The PDK used here is IHP SG13G2 with a modified .lib file: the timing, capacitance and power values were changed, while the .lef, .gds and wire RC files are unchanged. All results below are for the modified .lib, and differ from what the original PDK gives.

===== config.mk =====
export PLATFORM = ihp-sg13g2
export DESIGN_NAME = gt_victim_buffer_flat
export DESIGN_NICKNAME = d
export VERILOG_FILES = /design/src/rtl/gt_victim_buffer_if.sv /design/src/rtl/gt_victim_buffer.sv /design/src/flat_wrapper.sv
export SDC_FILE = /design/constraint.sdc
export NUM_CORES = 2
export LEC_CHECK = 0
export BUFFER_PORTS_ARGS = -buffer_cell sg13g2_buf_2
export CAP_MARGIN = 20
export CELL_PAD_IN_SITES_DETAIL_PLACEMENT = 1
export CELL_PAD_IN_SITES_GLOBAL_PLACEMENT = 2
export CORE_ASPECT_RATIO = 1.75
export CORE_MARGIN = 24
export CORE_UTILIZATION = 43
export DETAILED_ROUTE_END_ITERATION = 6
export GPL_ROUTABILITY_DRIVEN = 0
export LIB_FILES = /design/modified/sg13g2_stdcell_typ_1p20V_25C.lib
export PLACE_DENSITY = 0.86
export RECOVER_POWER = 50
export SLEW_MARGIN = 10
export SYNTH_ARGS = -nofsm -noshare
export SYNTH_HDL_FRONTEND = slang
export SYNTH_SLANG_ARGS = --single-unit

===== constraint.sdc =====
create_clock -name CLK -period 1.75 [get_ports CLK]
set_clock_uncertainty 0.1 [all_clocks]
set_input_delay 0.0875 -clock CLK [delete_from_list [all_inputs] [get_ports CLK]]
set_output_delay 0.0875 -clock CLK [all_outputs]
set_load 0.05 [all_outputs]

===== src/rtl/gt_victim_buffer_if.sv =====
// Signal bundle between the L1 (master), the victim buffer (slave) and the memory write-back path.
// Handshakes: evict fires on an edge where evict_valid & evict_ready; write-back fires where wb_valid & wb_ready; lookup is a single-cycle pulse answered by lookup_done one cycle later.
interface gt_victim_buffer_if #(
  parameter int ENTRIES = 4,
  parameter int LINE_W  = 256,
  parameter int TAG_W   = 27
);
  localparam int OCC_W = $clog2(ENTRIES) + 1;

  logic              evict_valid;
  logic [TAG_W-1:0]  evict_tag;
  logic [LINE_W-1:0] evict_data;
  logic              evict_ready;
  logic              lookup_valid;
  logic [31:0]       lookup_addr;
  logic              lookup_done;
  logic              lookup_hit;
  logic [LINE_W-1:0] lookup_data;
  logic              wb_valid;
  logic [TAG_W-1:0]  wb_tag;
  logic [LINE_W-1:0] wb_data;
  logic              wb_ready;
  logic [OCC_W-1:0]  occupancy;
  logic              dbg_state;

  modport master (
    output evict_valid, evict_tag, evict_data, lookup_valid, lookup_addr, wb_ready,
    input  evict_ready, lookup_done, lookup_hit, lookup_data,
    input  wb_valid, wb_tag, wb_data, occupancy, dbg_state
  );

  modport slave (
    input  evict_valid, evict_tag, evict_data, lookup_valid, lookup_addr, wb_ready,
    output evict_ready, lookup_done, lookup_hit, lookup_data,
    output wb_valid, wb_tag, wb_data, occupancy, dbg_state
  );
endinterface


===== src/rtl/gt_victim_buffer.sv =====
// Fully-associative victim buffer behind a direct-mapped L1: captures evicted lines,
// returns them on L1-miss lookups, and pushes the oldest line to memory when full.
module gt_victim_buffer #(
  parameter int ENTRIES = 4,
  parameter int LINE_W  = 256,
  parameter int TAG_W   = 27
) (
  input logic CLK,
  input logic RST_N,
  gt_victim_buffer_if.slave bus
);
  localparam int IDX_W = $clog2(ENTRIES);
  localparam int OCC_W = IDX_W + 1;
  localparam logic [0:0] ST_IDLE = 1'b0;
  localparam logic [0:0] ST_WB   = 1'b1;

  logic [0:0]        state_q, state_d;
  logic [ENTRIES-1:0] valid_q, valid_d;
  logic [TAG_W-1:0]  tag_q  [ENTRIES];
  logic [TAG_W-1:0]  tag_d  [ENTRIES];
  logic [LINE_W-1:0] data_q [ENTRIES];
  logic [LINE_W-1:0] data_d [ENTRIES];
  logic [IDX_W-1:0]  ins_ptr_q, ins_ptr_d;
  logic [TAG_W-1:0]  wb_tag_q, wb_tag_d;
  logic [LINE_W-1:0] wb_data_q, wb_data_d;
  logic              lk_done_q, lk_done_d;
  logic              lk_hit_q, lk_hit_d;
  logic [LINE_W-1:0] lk_data_q, lk_data_d;

  logic [TAG_W-1:0]  lk_tag;
  logic              lk_match, ev_match;
  logic [IDX_W-1:0]  lk_idx, ev_idx, free_idx;
  logic [OCC_W-1:0]  occ;
  logic              full, evict_ready, ev_fire;
  logic              unused_addr_bits;

  assign lk_tag           = bus.lookup_addr[31 -: TAG_W];
  assign unused_addr_bits = ^bus.lookup_addr[4:0];
  assign full             = &valid_q;
  // Ready is gated by reset so no evict or write-back can complete during a reset cycle.
  assign evict_ready      = RST_N && (state_q == ST_IDLE);
  assign ev_fire          = bus.evict_valid && evict_ready;

  always_comb begin
    lk_match = 1'b0;
    lk_idx   = '0;
    ev_match = 1'b0;
    ev_idx   = '0;
    free_idx = '0;
    occ      = '0;
    for (int i = ENTRIES - 1; i >= 0; i--) begin
      if (valid_q[i] && tag_q[i] == lk_tag) begin
        lk_match = 1'b1;
        lk_idx   = IDX_W'(i);
      end
      if (valid_q[i] && tag_q[i] == bus.evict_tag) begin
        ev_match = 1'b1;
        ev_idx   = IDX_W'(i);
      end
      if (!valid_q[i]) free_idx = IDX_W'(i);
      occ = occ + OCC_W'(valid_q[i]);
    end
  end

  always_comb begin
    state_d   = state_q;
    valid_d   = valid_q;
    tag_d     = tag_q;
    data_d    = data_q;
    ins_ptr_d = ins_ptr_q;
    wb_tag_d  = wb_tag_q;
    wb_data_d = wb_data_q;
    lk_done_d = bus.lookup_valid;
    lk_hit_d  = bus.lookup_valid && lk_match;
    lk_data_d = (bus.lookup_valid && lk_match) ? data_q[lk_idx] : '0;

    // Hit invalidates first; an insert into the same slot below re-validates it.
    if (bus.lookup_valid && lk_match) valid_d[lk_idx] = 1'b0;

    if (ev_fire) begin
      if (ev_match) begin
        data_d[ev_idx]  = bus.evict_data;
        valid_d[ev_idx] = 1'b1;
      end else if (!full) begin
        tag_d[free_idx]   = bus.evict_tag;
        data_d[free_idx]  = bus.evict_data;
        valid_d[free_idx] = 1'b1;
      end else begin
        wb_tag_d           = tag_q[ins_ptr_q];
        wb_data_d          = data_q[ins_ptr_q];
        tag_d[ins_ptr_q]   = bus.evict_tag;
        data_d[ins_ptr_q]  = bus.evict_data;
        valid_d[ins_ptr_q] = 1'b1;
        ins_ptr_d          = ins_ptr_q + 1'b1;
        state_d            = ST_WB;
      end
    end

    if (state_q == ST_WB && bus.wb_ready) state_d = ST_IDLE;
  end

  always_ff @(posedge CLK) begin
    if (!RST_N) begin
      state_q   <= ST_IDLE;
      valid_q   <= '0;
      ins_ptr_q <= '0;
      wb_tag_q  <= '0;
      wb_data_q <= '0;
      lk_done_q <= 1'b0;
      lk_hit_q  <= 1'b0;
      lk_data_q <= '0;
    end else begin
      state_q   <= state_d;
      valid_q   <= valid_d;
      ins_ptr_q <= ins_ptr_d;
      wb_tag_q  <= wb_tag_d;
      wb_data_q <= wb_data_d;
      lk_done_q <= lk_done_d;
      lk_hit_q  <= lk_hit_d;
      lk_data_q <= lk_data_d;
    end
  end

  // Line storage needs no reset; the valid bits qualify it.
  always_ff @(posedge CLK) begin
    tag_q  <= tag_d;
    data_q <= data_d;
  end

  assign bus.evict_ready = evict_ready;
  assign bus.lookup_done = lk_done_q;
  assign bus.lookup_hit  = lk_hit_q;
  assign bus.lookup_data = lk_data_q;
  assign bus.wb_valid    = RST_N && (state_q == ST_WB);
  assign bus.wb_tag      = wb_tag_q;
  assign bus.wb_data     = wb_data_q;
  assign bus.occupancy   = occ;
  assign bus.dbg_state   = state_q[0];
endmodule

===== src/flat_wrapper.sv =====
// flat-port wrapper written by rule: the top's interface ports become plain ports
module gt_victim_buffer_flat 
#(
  parameter int ENTRIES = 4,
  parameter int LINE_W  = 256,
  parameter int TAG_W   = 27
)
  (CLK, RST_N, bus_evict_valid, bus_evict_tag, bus_evict_data, bus_lookup_valid, bus_lookup_addr, bus_wb_ready, bus_evict_ready, bus_lookup_done, bus_lookup_hit, bus_lookup_data, bus_wb_valid, bus_wb_tag, bus_wb_data, bus_occupancy, bus_dbg_state);
  gt_victim_buffer_if #(.ENTRIES(ENTRIES), .LINE_W(LINE_W), .TAG_W(TAG_W)) bus_i ();
  input logic CLK;
  input logic RST_N;
  input wire logic [$bits(bus_i.evict_valid)-1:0] bus_evict_valid;
  input wire logic [$bits(bus_i.evict_tag)-1:0] bus_evict_tag;
  input wire logic [$bits(bus_i.evict_data)-1:0] bus_evict_data;
  input wire logic [$bits(bus_i.lookup_valid)-1:0] bus_lookup_valid;
  input wire logic [$bits(bus_i.lookup_addr)-1:0] bus_lookup_addr;
  input wire logic [$bits(bus_i.wb_ready)-1:0] bus_wb_ready;
  output wire logic [$bits(bus_i.evict_ready)-1:0] bus_evict_ready;
  output wire logic [$bits(bus_i.lookup_done)-1:0] bus_lookup_done;
  output wire logic [$bits(bus_i.lookup_hit)-1:0] bus_lookup_hit;
  output wire logic [$bits(bus_i.lookup_data)-1:0] bus_lookup_data;
  output wire logic [$bits(bus_i.wb_valid)-1:0] bus_wb_valid;
  output wire logic [$bits(bus_i.wb_tag)-1:0] bus_wb_tag;
  output wire logic [$bits(bus_i.wb_data)-1:0] bus_wb_data;
  output wire logic [$bits(bus_i.occupancy)-1:0] bus_occupancy;
  output wire logic [$bits(bus_i.dbg_state)-1:0] bus_dbg_state;
  assign bus_i.evict_valid = bus_evict_valid;
  assign bus_i.evict_tag = bus_evict_tag;
  assign bus_i.evict_data = bus_evict_data;
  assign bus_i.lookup_valid = bus_lookup_valid;
  assign bus_i.lookup_addr = bus_lookup_addr;
  assign bus_i.wb_ready = bus_wb_ready;
  assign bus_evict_ready = bus_i.evict_ready;
  assign bus_lookup_done = bus_i.lookup_done;
  assign bus_lookup_hit = bus_i.lookup_hit;
  assign bus_lookup_data = bus_i.lookup_data;
  assign bus_wb_valid = bus_i.wb_valid;
  assign bus_wb_tag = bus_i.wb_tag;
  assign bus_wb_data = bus_i.wb_data;
  assign bus_occupancy = bus_i.occupancy;
  assign bus_dbg_state = bus_i.dbg_state;
  gt_victim_buffer #(.ENTRIES(ENTRIES), .LINE_W(LINE_W), .TAG_W(TAG_W)) u_core (.CLK(CLK), .RST_N(RST_N), .bus(bus_i));
endmodule

===== ihp-sg13g2_excerpts/config.mk =====
# Some lines of ihp-sg13g2/config.mk
# The design's config.mk overrides what is set with ?=.
export DONT_USE_CELLS += \
sg13g2_lgcp_1 \
sg13g2_sighold \
sg13g2_slgcp_1 \
sg13g2_dfrbp_2
export MIN_ROUTING_LAYER    ?= Metal2
export MAX_ROUTING_LAYER    ?= Metal5

===== ihp-sg13g2_excerpts/tech.lef =====
# Some lines of ihp-sg13g2/lef/sg13g2_tech.lef
LAYER Metal1
  TYPE ROUTING ;
  DIRECTION HORIZONTAL ;
  PITCH 0.42 ;
  WIDTH 0.16 ;
END Metal1
LAYER Metal2
  TYPE ROUTING ;
  DIRECTION VERTICAL ;
  PITCH 0.48 ;
  WIDTH 0.20 ;
END Metal2
LAYER Metal3
  TYPE ROUTING ;
  DIRECTION HORIZONTAL ;
  PITCH 0.42 ;
  WIDTH 0.20 ;
END Metal3
LAYER Metal4
  TYPE ROUTING ;
  DIRECTION VERTICAL ;
  PITCH 0.48 ;
  WIDTH 0.20 ;
END Metal4
LAYER Metal5
  TYPE ROUTING ;
  DIRECTION HORIZONTAL ;
  PITCH 0.42 ;
  WIDTH 0.20 ;
END Metal5
# Some lines of ihp-sg13g2/lef/sg13g2_stdcell.lef
SITE CoreSite
  CLASS CORE ;
  SIZE 0.48 BY 3.78 ;
END CoreSite

===== ihp-sg13g2_excerpts/setRC.tcl =====
# Some lines of ihp-sg13g2/setRC.tcl
# kohm/um and pF/um, for estimates until the routed wires are extracted.
set_layer_rc -layer Metal2 -resistance 2.53519E-03 -capacitance 1.69121E-04
set_layer_rc -layer Metal3 -resistance 1.54329E-03 -capacitance 1.82832E-04
set_layer_rc -layer Metal4 -resistance 6.31424E-04 -capacitance 1.66454E-04
set_layer_rc -layer Metal5 -resistance 6.84051E-04 -capacitance 8.57431E-05
set_wire_rc -signal -resistance 2.07259E-03 -capacitance 1.73072E-04
set_wire_rc -clock -resistance 2.48603E-03 -capacitance 1.44812E-04

===== ihp-sg13g2_excerpts/modified/cells.lib =====
/* modified .lib (not the original values) */
/* An excerpt, not the whole library; the values are the modified ones that the flow read. Cells:
   for some kinds of gate, the type with the most total area after synthesis. It also covers part of
   the worst setup path after synthesis. Delay tables are given for some arcs of that path, cut to
   the rows and columns near its slews and loads. Of an arc's conditions, only those that set its
   delay on the path are kept. The other tables are samples, cut to their first index points. Other
   cells, attributes and tables are omitted. */
/* /design/modified/sg13g2_stdcell_typ_1p20V_25C.lib (modified) */
library (sg13g2_stdcell_typ_1p20V_25C) {
  delay_model : table_lookup;
  capacitive_load_unit (1,pf);
  leakage_power_unit : "1pW";
  time_unit : "1ns";
  voltage_unit : "1V";
  nom_voltage : 1.2;
  power_lut_template (POWER_7x7ds1) {
    variable_1 : input_transition_time;
    variable_2 : total_output_net_capacitance;
  }
  lu_table_template (TIMING_DELAY_7x7ds1) {
    variable_1 : input_net_transition;
    variable_2 : total_output_net_capacitance;
  }
  power_lut_template (passive_POWER_7x1ds1) {
    variable_1 : input_transition_time;
  }
  cell (sg13g2_a21oi_1) {
    area : 9.072;
    cell_leakage_power : 326.259;
    pin (Y) {
      direction : "output";
      function : "!((A1*A2)+B1)";
      timing () {
        related_pin : "B1";
        timing_sense : negative_unate;
        timing_type : combinational;
        when : "(A1 * !A2)";
        cell_rise (TIMING_DELAY_7x7ds1) {
          index_1 ("0.0186, 0.0966");
          index_2 ("0.001, 0.0234, 0.039");
          values ( \
            "0.0340739, 0.136969, 0.206714", \
            "0.0550351, 0.164102, 0.234038" \
          );
        }
      }
    }
    pin (A1) {
      direction : "input";
      capacitance : 0.00301392;
      rise_capacitance : 0.00298592;
      fall_capacitance : 0.00304192;
    }
    pin (A2) {
      direction : "input";
      capacitance : 0.00304949;
      rise_capacitance : 0.00309582;
      fall_capacitance : 0.00300316;
    }
    pin (B1) {
      direction : "input";
      capacitance : 0.00287829;
      rise_capacitance : 0.0029488;
      fall_capacitance : 0.00280779;
    }
  }
  cell (sg13g2_and2_1) {
    area : 9.072;
    cell_leakage_power : 275.22;
    pin (X) {
      direction : "output";
      function : "(A*B)";
      timing () {
        related_pin : "A";
        timing_sense : positive_unate;
        timing_type : combinational;
        cell_rise (TIMING_DELAY_7x7ds1) {
          index_1 ("0.0186, 0.0966, 0.174");
          index_2 ("0.001, 0.0234");
          values ( \
            "0.051712, 0.105364", \
            "0.07682, 0.131231", \
            "0.0932966, 0.148352" \
          );
        }
      }
    }
    pin (A) {
      direction : "input";
      capacitance : 0.00195777;
      rise_capacitance : 0.00195916;
      fall_capacitance : 0.00195637;
    }
    pin (B) {
      direction : "input";
      capacitance : 0.00195281;
      rise_capacitance : 0.00199391;
      fall_capacitance : 0.00191171;
    }
  }
  cell (sg13g2_buf_8) {
    area : 23.5872;
    cell_leakage_power : 942.058;
    pin (X) {
      direction : "output";
      function : "A";
      timing () {
        related_pin : "A";
        timing_sense : positive_unate;
        timing_type : combinational;
        cell_rise (TIMING_DELAY_7x7ds1) {
          index_1 ("0.0186, 0.0966, 0.174");
          index_2 ("0.001, 0.1872, 0.312");
          values ( \
            "0.049166, 0.113266, 0.151869", \
            "0.0824371, 0.147572, 0.186043", \
            "0.104083, 0.170945, 0.209334" \
          );
        }
      }
    }
    pin (A) {
      direction : "input";
      capacitance : 0.00830881;
      rise_capacitance : 0.00844758;
      fall_capacitance : 0.00817004;
    }
  }
  cell (sg13g2_dfrbpq_1) {
    area : 48.9888;
    cell_leakage_power : 786.195;
    pin (Q) {
      direction : "output";
      function : "IQ";
      timing () {
        related_pin : "CLK";
        timing_sense : non_unate;
        timing_type : rising_edge;
        cell_fall (TIMING_DELAY_7x7ds1) {
          index_1 ("0.0186, 0.0966");
          index_2 ("0.039, 0.0648");
          values ( \
            "0.280291, 0.345988", \
            "0.323843, 0.389506" \
          );
        }
      }
    }
    pin (CLK) {
      direction : "input";
      capacitance : 0.00235423;
      rise_capacitance : 0.00252395;
      fall_capacitance : 0.00215622;
      internal_power () {
        rise_power (passive_POWER_7x1ds1) {
          index_1 ("0.0186, 0.0966, 0.174");
          values ( \
            "0.00938978, 0.00906142, 0.00908386" \
          );
        }
      }
    }
    pin (D) {
      direction : "input";
      capacitance : 0.00120668;
      rise_capacitance : 0.0011981;
      fall_capacitance : 0.00121526;
    }
    pin (RESET_B) {
      direction : "input";
      capacitance : 0.00432366;
      rise_capacitance : 0.0043321;
      fall_capacitance : 0.00431662;
    }
    ff (IQ,IQN) {
      clear : "RESET_B'";
      clocked_on : "CLK";
      next_state : "D";
    }
  }
  cell (sg13g2_inv_1) {
    area : 5.4432;
    cell_leakage_power : 168.849;
    pin (Y) {
      direction : "output";
      function : "!(A)";
      timing () {
        related_pin : "A";
        timing_sense : negative_unate;
        timing_type : combinational;
        cell_rise (TIMING_DELAY_7x7ds1) {
          index_1 ("0.0186, 0.0966, 0.174");
          index_2 ("0.001, 0.0234");
          values ( \
            "0.0164518, 0.0679175", \
            "0.0318667, 0.101903", \
            "0.0395674, 0.128824" \
          );
        }
      }
    }
    pin (A) {
      direction : "input";
      capacitance : 0.00295347;
      rise_capacitance : 0.00300678;
      fall_capacitance : 0.00290018;
    }
  }
  cell (sg13g2_mux2_1) {
    area : 18.144;
    cell_leakage_power : 670.042;
    pin (X) {
      direction : "output";
      function : "(!S*A0)+(S*A1)";
      timing () {
        related_pin : "S";
        timing_sense : negative_unate;
        timing_type : combinational;
        when : "(A0 * !A1)";
        cell_fall (TIMING_DELAY_7x7ds1) {
          index_1 ("0.0186, 0.0966");
          index_2 ("0.001, 0.0234");
          values ( \
            "0.101183, 0.149419", \
            "0.125554, 0.173738" \
          );
        }
      }
      internal_power () {
        related_pin : "S";
        rise_power (POWER_7x7ds1) {
          index_1 ("0.0186, 0.0966, 0.174");
          index_2 ("0.001, 0.0234");
          values ( \
            "0.00635374, 0.00662016", \
            "0.0062898, 0.00654271", \
            "0.00626796, 0.00647131" \
          );
        }
      }
    }
    pin (A0) {
      direction : "input";
      capacitance : 0.00311422;
      rise_capacitance : 0.00316177;
      fall_capacitance : 0.00306665;
    }
    pin (A1) {
      direction : "input";
      capacitance : 0.00323076;
      rise_capacitance : 0.00327813;
      fall_capacitance : 0.0031834;
    }
    pin (S) {
      direction : "input";
      capacitance : 0.00565635;
      rise_capacitance : 0.00570818;
      fall_capacitance : 0.00560451;
    }
  }
  cell (sg13g2_nand2_1) {
    area : 7.2576;
    cell_leakage_power : 160.054;
    pin (Y) {
      direction : "output";
      function : "!(A*B)";
      timing () {
        related_pin : "B";
        timing_sense : negative_unate;
        timing_type : combinational;
        cell_fall (TIMING_DELAY_7x7ds1) {
          index_1 ("0.174, 0.3294, 0.6408");
          index_2 ("0.001, 0.0234, 0.039");
          values ( \
            "0.0628755, 0.166905, 0.224402", \
            "0.0784831, 0.210448, 0.27514", \
            "0.0992162, 0.278201, 0.357889" \
          );
        }
      }
      internal_power () {
        related_pin : "B";
        rise_power (POWER_7x7ds1) {
          index_1 ("0.0186, 0.0966");
          index_2 ("0.001, 0.0234");
          values ( \
            "0.00130434, 0.001403", \
            "0.00120234, 0.00131197" \
          );
        }
      }
    }
    pin (A) {
      direction : "input";
      capacitance : 0.00317452;
      rise_capacitance : 0.0032204;
      fall_capacitance : 0.00312864;
    }
    pin (B) {
      direction : "input";
      capacitance : 0.00327593;
      rise_capacitance : 0.00340563;
      fall_capacitance : 0.00314622;
    }
  }
  cell (sg13g2_nor2_1) {
    area : 7.2576;
    pin (Y) {
      direction : "output";
      function : "!(A+B)";
      timing () {
        related_pin : "A";
        timing_sense : negative_unate;
        timing_type : combinational;
        cell_rise (TIMING_DELAY_7x7ds1) {
          index_1 ("0.174, 0.3294");
          index_2 ("0.0234, 0.039, 0.0648");
          values ( \
            "0.217324, 0.30308, 0.443028", \
            "0.262226, 0.354014, 0.497139" \
          );
        }
      }
    }
    pin (A) {
      direction : "input";
      capacitance : 0.00304068;
      rise_capacitance : 0.00301218;
      fall_capacitance : 0.00306918;
    }
    pin (B) {
      direction : "input";
      capacitance : 0.00291906;
      rise_capacitance : 0.00299277;
      fall_capacitance : 0.00284534;
    }
  }
  cell (sg13g2_nor3_1) {
    area : 9.072;
    cell_leakage_power : 251.022;
    pin (Y) {
      direction : "output";
      function : "!(A+B+C)";
    }
    pin (A) {
      direction : "input";
      capacitance : 0.00301098;
      rise_capacitance : 0.00297013;
      fall_capacitance : 0.00305182;
    }
    pin (B) {
      direction : "input";
      capacitance : 0.00302226;
      rise_capacitance : 0.00301265;
      fall_capacitance : 0.00303188;
    }
    pin (C) {
      direction : "input";
      capacitance : 0.00289876;
      rise_capacitance : 0.00297618;
      fall_capacitance : 0.00282134;
    }
  }
  cell (sg13g2_o21ai_1) {
    area : 9.072;
    cell_leakage_power : 311.534;
    pin (Y) {
      direction : "output";
      function : "!((A1+A2)*B1)";
      timing () {
        related_pin : "A1";
        timing_sense : negative_unate;
        timing_type : combinational;
        cell_rise (TIMING_DELAY_7x7ds1) {
          index_1 ("0.0186, 0.0966");
          index_2 ("0.001, 0.0234");
          values ( \
            "0.051468, 0.172193", \
            "0.0734182, 0.197145" \
          );
        }
      }
    }
    pin (A1) {
      direction : "input";
      capacitance : 0.00293325;
      rise_capacitance : 0.00301384;
      fall_capacitance : 0.00285266;
    }
    pin (A2) {
      direction : "input";
      capacitance : 0.00290632;
      rise_capacitance : 0.00306896;
      fall_capacitance : 0.00274368;
    }
    pin (B1) {
      direction : "input";
      capacitance : 0.00279238;
      rise_capacitance : 0.00287067;
      fall_capacitance : 0.00271409;
    }
  }
  cell (sg13g2_or2_1) {
    area : 9.072;
    cell_leakage_power : 179.236;
    pin (X) {
      direction : "output";
      function : "(A+B)";
      timing () {
        related_pin : "A";
        timing_sense : positive_unate;
        timing_type : combinational;
        cell_rise (TIMING_DELAY_7x7ds1) {
          index_1 ("0.0186, 0.0966");
          index_2 ("0.001, 0.0234, 0.039");
          values ( \
            "0.0614397, 0.133352, 0.180694", \
            "0.101948, 0.174431, 0.22183" \
          );
        }
      }
    }
    pin (A) {
      direction : "input";
      capacitance : 0.0021725;
      rise_capacitance : 0.00216418;
      fall_capacitance : 0.00218081;
    }
    pin (B) {
      direction : "input";
      capacitance : 0.00202147;
      rise_capacitance : 0.00206708;
      fall_capacitance : 0.00197584;
    }
  }
  cell (sg13g2_tiehi) {
    area : 7.2576;
    cell_leakage_power : 149.23;
    pin (L_HI) {
      direction : "output";
      function : "1";
    }
  }
  cell (sg13g2_xnor2_1) {
    area : 14.5152;
    cell_leakage_power : 340.842;
    pin (Y) {
      direction : "output";
      function : "!(A^B)";
      timing () {
        related_pin : "A";
        timing_sense : non_unate;
        timing_type : combinational;
        cell_rise (TIMING_DELAY_7x7ds1) {
          index_1 ("0.0186, 0.0966");
          index_2 ("0.001, 0.0234, 0.039");
          values ( \
            "0.0386212, 0.132355, 0.196206", \
            "0.0581758, 0.155194, 0.219304" \
          );
        }
      }
    }
    pin (A) {
      direction : "input";
      capacitance : 0.00477852;
      rise_capacitance : 0.00480673;
      fall_capacitance : 0.00475031;
    }
    pin (B) {
      direction : "input";
      capacitance : 0.00432506;
      rise_capacitance : 0.00434317;
      fall_capacitance : 0.00430696;
    }
  }
}

# results with the modified .lib
* The excerpt's cells in the synthesized netlist *
instances and area
  cell                           number  total area (µm²)
  dfrbpq_1                       1,680   82,301.2
  mux2_1                         1,132   20,539.0
  nand2_1                        839     6,089.1
  a21oi_1                        548     4,971.5
  buf_8                          177     4,174.9
  xnor2_1                        207     3,004.6
  nor3_1                         266     2,413.2
  inv_1                          262     1,426.1
  o21ai_1                        7       63.5
  and2_1                         6       54.4
  nor2_1                         5       36.3
  or2_1                          1       9.1
  tiehi                          1       7.3
  types not in the excerpt (21)  1,382   24,000.8
  total                          6,513   149,090.9

* Cell delays on the worst setup path before layout *
OpenSTA, ideal clock, no wires.

start of the path
  path kind = reg2reg
  clock arrival at the launching flip-flop = 0.0000 ns

arcs
  cell      timing arc  edges         input transition (ns)  fanout  output load (pF)  arc delay (ns)  output arrival (ns)
  dfrbpq_1  CLK -> Q    rise -> fall  0.0000                 3       0.0562            0.3137          0.3137
  nor2_1    A -> Y      fall -> rise  0.2028                 2       0.0534            0.3910          0.7047
  nand2_1   B -> Y      rise -> fall  0.4253                 3       0.0136            0.1670          0.8717
  a21oi_2   B1 -> Y     fall -> rise  0.1180                 6       0.0166            0.0939          0.9656
  nand2_1   A -> Y      rise -> fall  0.0823                 2       0.0054            0.0596          1.0252
  a21oi_1   B1 -> Y     fall -> rise  0.0457                 1       0.0037            0.0542          1.0794
  buf_4     A -> X      rise -> rise  0.0480                 3       0.0337            0.0998          1.1792
  buf_16    A -> X      rise -> rise  0.0450                 7       0.0628            0.0713          1.2504
  buf_16    A -> X      rise -> rise  0.0269                 7       0.0591            0.0629          1.3134
  buf_8     A -> X      rise -> rise  0.0254                 10      0.0571            0.0714          1.3848
  mux2_1    S -> X      rise -> fall  0.0367                 1       0.0012            0.1073          1.4921

end of the path
  arrival = 1.4921 ns
  data required time = 1.5136 ns
  slack = 0.0215 ns

# results with the modified .lib
==> impl_metrics.json <==
{
  "critPathLaunchType": "flop",
  "grt_start_max_net_pins": 9,
  "drive_gt1_share_pct": 19.24,
  "ir_worst_vdd_uv": 26060,
  "drtIter0Drc": 3976,
  "pre_cts_ws_ns": -0.3368,
  "cp_num_buf_inv": 7,
  "synth_warnings": 1,
  "syn_inst": 6513,
  "cts_max_level": 5,
  "violations": "setup timing",
  "fmax_ghz": 0.5084,
  "relSlewSlack_pct": 81.31,
  "die_w_um": 493.1,
  "die_y_um": 827.0,
  "period_needed_ns": 1.967,
  "worstSetupPathType": "flop to flop",
  "hold_path.class": "input port to flop",
  "max_cap_viol_count": 0,
  "antenna_left": 0,
  "grt_overflow": 0,
  "drv_fanout": 0,
  "core-area_um2": 344800,
  "grt_pass1_vias": 65350,
  "final_cell_mix": "tiehi, dfrbpq_1, mux2_1, buf_2, buf_1",
  "ff_latch_area_um2": 82330,
  "grt_pass1_wl_um": 593400,
  "cts-root-buf": "buf_16",
  "clockBufferDepth": 4,
  "fillerInstances": 19990,
  "crit_fanout": 8,
  "yosysUniqueCellTypes": 34,
  "clock_latency_ns": 0.36,
  "firstDrtPassIters": 5,
  "viasPerCell": 6.209,
  "avgSynthCellArea_um2": 22.89,
  "syn_to_final_growth_pct": 36.43,
  "fin_cells": 10230,
  "path_cells": "buf_1 -> xnor2_1 -> nand4_1 -> nor4_2 -> buf_2 -> buf_1 -> and2_1 -> and3_2 -> buf_1 -> buf_2 -> buf_8 -> buf_2 -> nand2_1 -> a21oi_1",
  "routedWlPerCell_um": 42.74,
  "cp.required_ns": 1.83,
  "slowest_delay_ns": 0.22,
  "drc_errors": 0,
  "status": "finished with violations",
  "crit_slowest_cell": "dfrbpq_2",
  "path_clk_slew_ns": 0.02,
  "post-place-cells": 9285,
  "dr_wl_metal3_um": 172200,
  "power.leakage_nw": 22310,
  "yosysSeqAreaShare_pct": 55.20,
  "numClockSinks": 1680,
  "antenna_found_initial": 20,
  "wl_um": 437200,
  "hold_violations": 0,
  "cp-end-kind": "flop",
  "critical_path_arrival_ns": 2.04,
  "grt_use_total_pct": 12.90,
  "io_buffer_count": 861,
  "finalCritPeriodShare_pct": 112.4,
  "die_area_um2": 407800,
  "final_common_cell": "tiehi",
  "cts_buffers": 251,
  "rows": 205,
  "tapCellCount": 0,
  "multi_input_area_um2": 54300,
  "setup_violations": 1634,
  "syn_area_um2": 149100,
  "final_core_util_pct": 58.99,
  "power_density_nw_per_um2": 437.4,
  "worst_slack_ns": -0.2170,
  "vias": 63510,
  "ios": 867,
  "crit_family": "buffers and inverters",
  "start_util_pct": 43.24,
  "maxSlewViolCount": 0,
  "cts_tree": "built",
  "metal4_length_um": 19210,
  "tns_ns": -172.92,
  "layout.nets": 10540,
  "worstMarginPinSlew_ns": 0.4686,
  "hold_ws_ns": 0.1678,
  "dp_hpwl_um": 323500,
  "grt_setup_unrepaired": "yes",
  "routedLengthmetal2_um": 245500,
  "yosys_register_bits": 1680
}
## Yosys cell counts, drive strengths merged
library cell	n	area share (%)
mux4	283	7.2
and3	2	0.017
dfrbpq	1680	55
nand4	63	0.46
nor2	5	0.024
nand2	841	4.1
a22oi	3	0.022
xnor2	207	2.0
a221oi	256	2.5
tiehi	1	0.0049
and4	1	0.0097
nand3b	1	0.0085
or2	1	0.0061
a21o	3	0.026
o21ai	7	0.043
nand3	7	0.043
nor2b	1	0.0061
nor3	266	1.6
buf	906	8.3
xor2	13	0.13
nor4	12	0.14
and2	6	0.037
a21oi	550	3.4
mux2	1132	14
nand2b	4	0.024
inv	262	0.96
## metrics by stage
step | area [µm²] | total power, mW
after floorplan | 161300 | 53.90
after global placement | 170500 | 55.77
after detailed placement | 170600 | 56.13
after CTS | 198600 | 88.20
after global routing | 203400 | 91.15
final | 203400 | 88.96
## final timing paths
kind,start,to,slack [ns],depth (start not counted)
worst min register to register,u_core.bus.wb_tag[16]$_SDFFE_PN0P_,u_core.bus.wb_tag[16]$_SDFFE_PN0P_,0.20,2
worst max-delay path,u_core.tag_q[18]$_DFFE_PP_,u_core.bus.lookup_data[253]$_SDFF_PN0_,-0.22,14
worst min-delay path,bus_evict_data[226],u_core.data_q[994]$_DFFE_PP_,0.17,3
worst max register to register,u_core.tag_q[18]$_DFFE_PP_,u_core.bus.lookup_data[253]$_SDFF_PN0_,-0.22,14
## timing repair
| action | 4_1_cts | 5_1_grt |
|---|---|---|
| gates resized for setup | 685 | 426 |
| pin swaps | 202 | 111 |
| endpoints found under the hold margin | 1157 | 91 |
| setup buffers | 97 | 112 |
| hold buffers | 461 | 38 |
| endpoints found under the setup margin | 1671 | 1680 |
## tightest hold or removal path, cell delays in order
cell and delay [ns]:
dlygate4sd3_1 0.31, buf_2 0.09, mux2_1 0.09
## layout make-up
cell class                 instances  area share (%)
inverter                         262          0.7011
sequential                      1680           40.48
multi-input combinational       3664           26.70
timing repair buffer            2677           20.22
clock buffer                     265           5.910
antenna                            1        0.002676
tie                             1680           5.994
## cells by family (layout without fill, tap and decap cells)
logic type      count (synthesis)  after routing  synth area share, %
compound gates                819            819                5.936
simple gates                 1210           1210                6.491
xor+xnor                      220            220                2.142
mux                          1415           1415                21.01
flops                        1680           1680                55.20
buf+inv                      1168           3204                9.215
other cells                     1           1681             0.004868
## sequential cells by signal, indices dropped and copies added (netlist names)
register / count
u_core.tag_q: 108
u_core.data_q: 1024
u_core.valid_q: 4
u_core.bus.lookup_data: 256
u_core.ins_ptr_q: 2
u_core.bus.dbg_state: 1
u_core.bus.wb_tag: 27
u_core.bus.lookup_done: 1
u_core.bus.lookup_hit: 1
u_core.bus.wb_data: 256
## routing by layer
layer   vias up  global-route usage (%)  part of all wire (%)
Metal5        -                       0                 0.070
Metal4       38                  0.5112                   4.4
Metal2    31230                   34.13                    56
Metal3     1993                   18.49                    39
Metal1    30250                       -                     -
## where the power goes
part / internal, mW / switching (mW)
clock network: 20.0 / 11.5
logic: 3.72 / 3.63
registers: 48.0 / 2.11
Power figures use the tool's default switching activity.
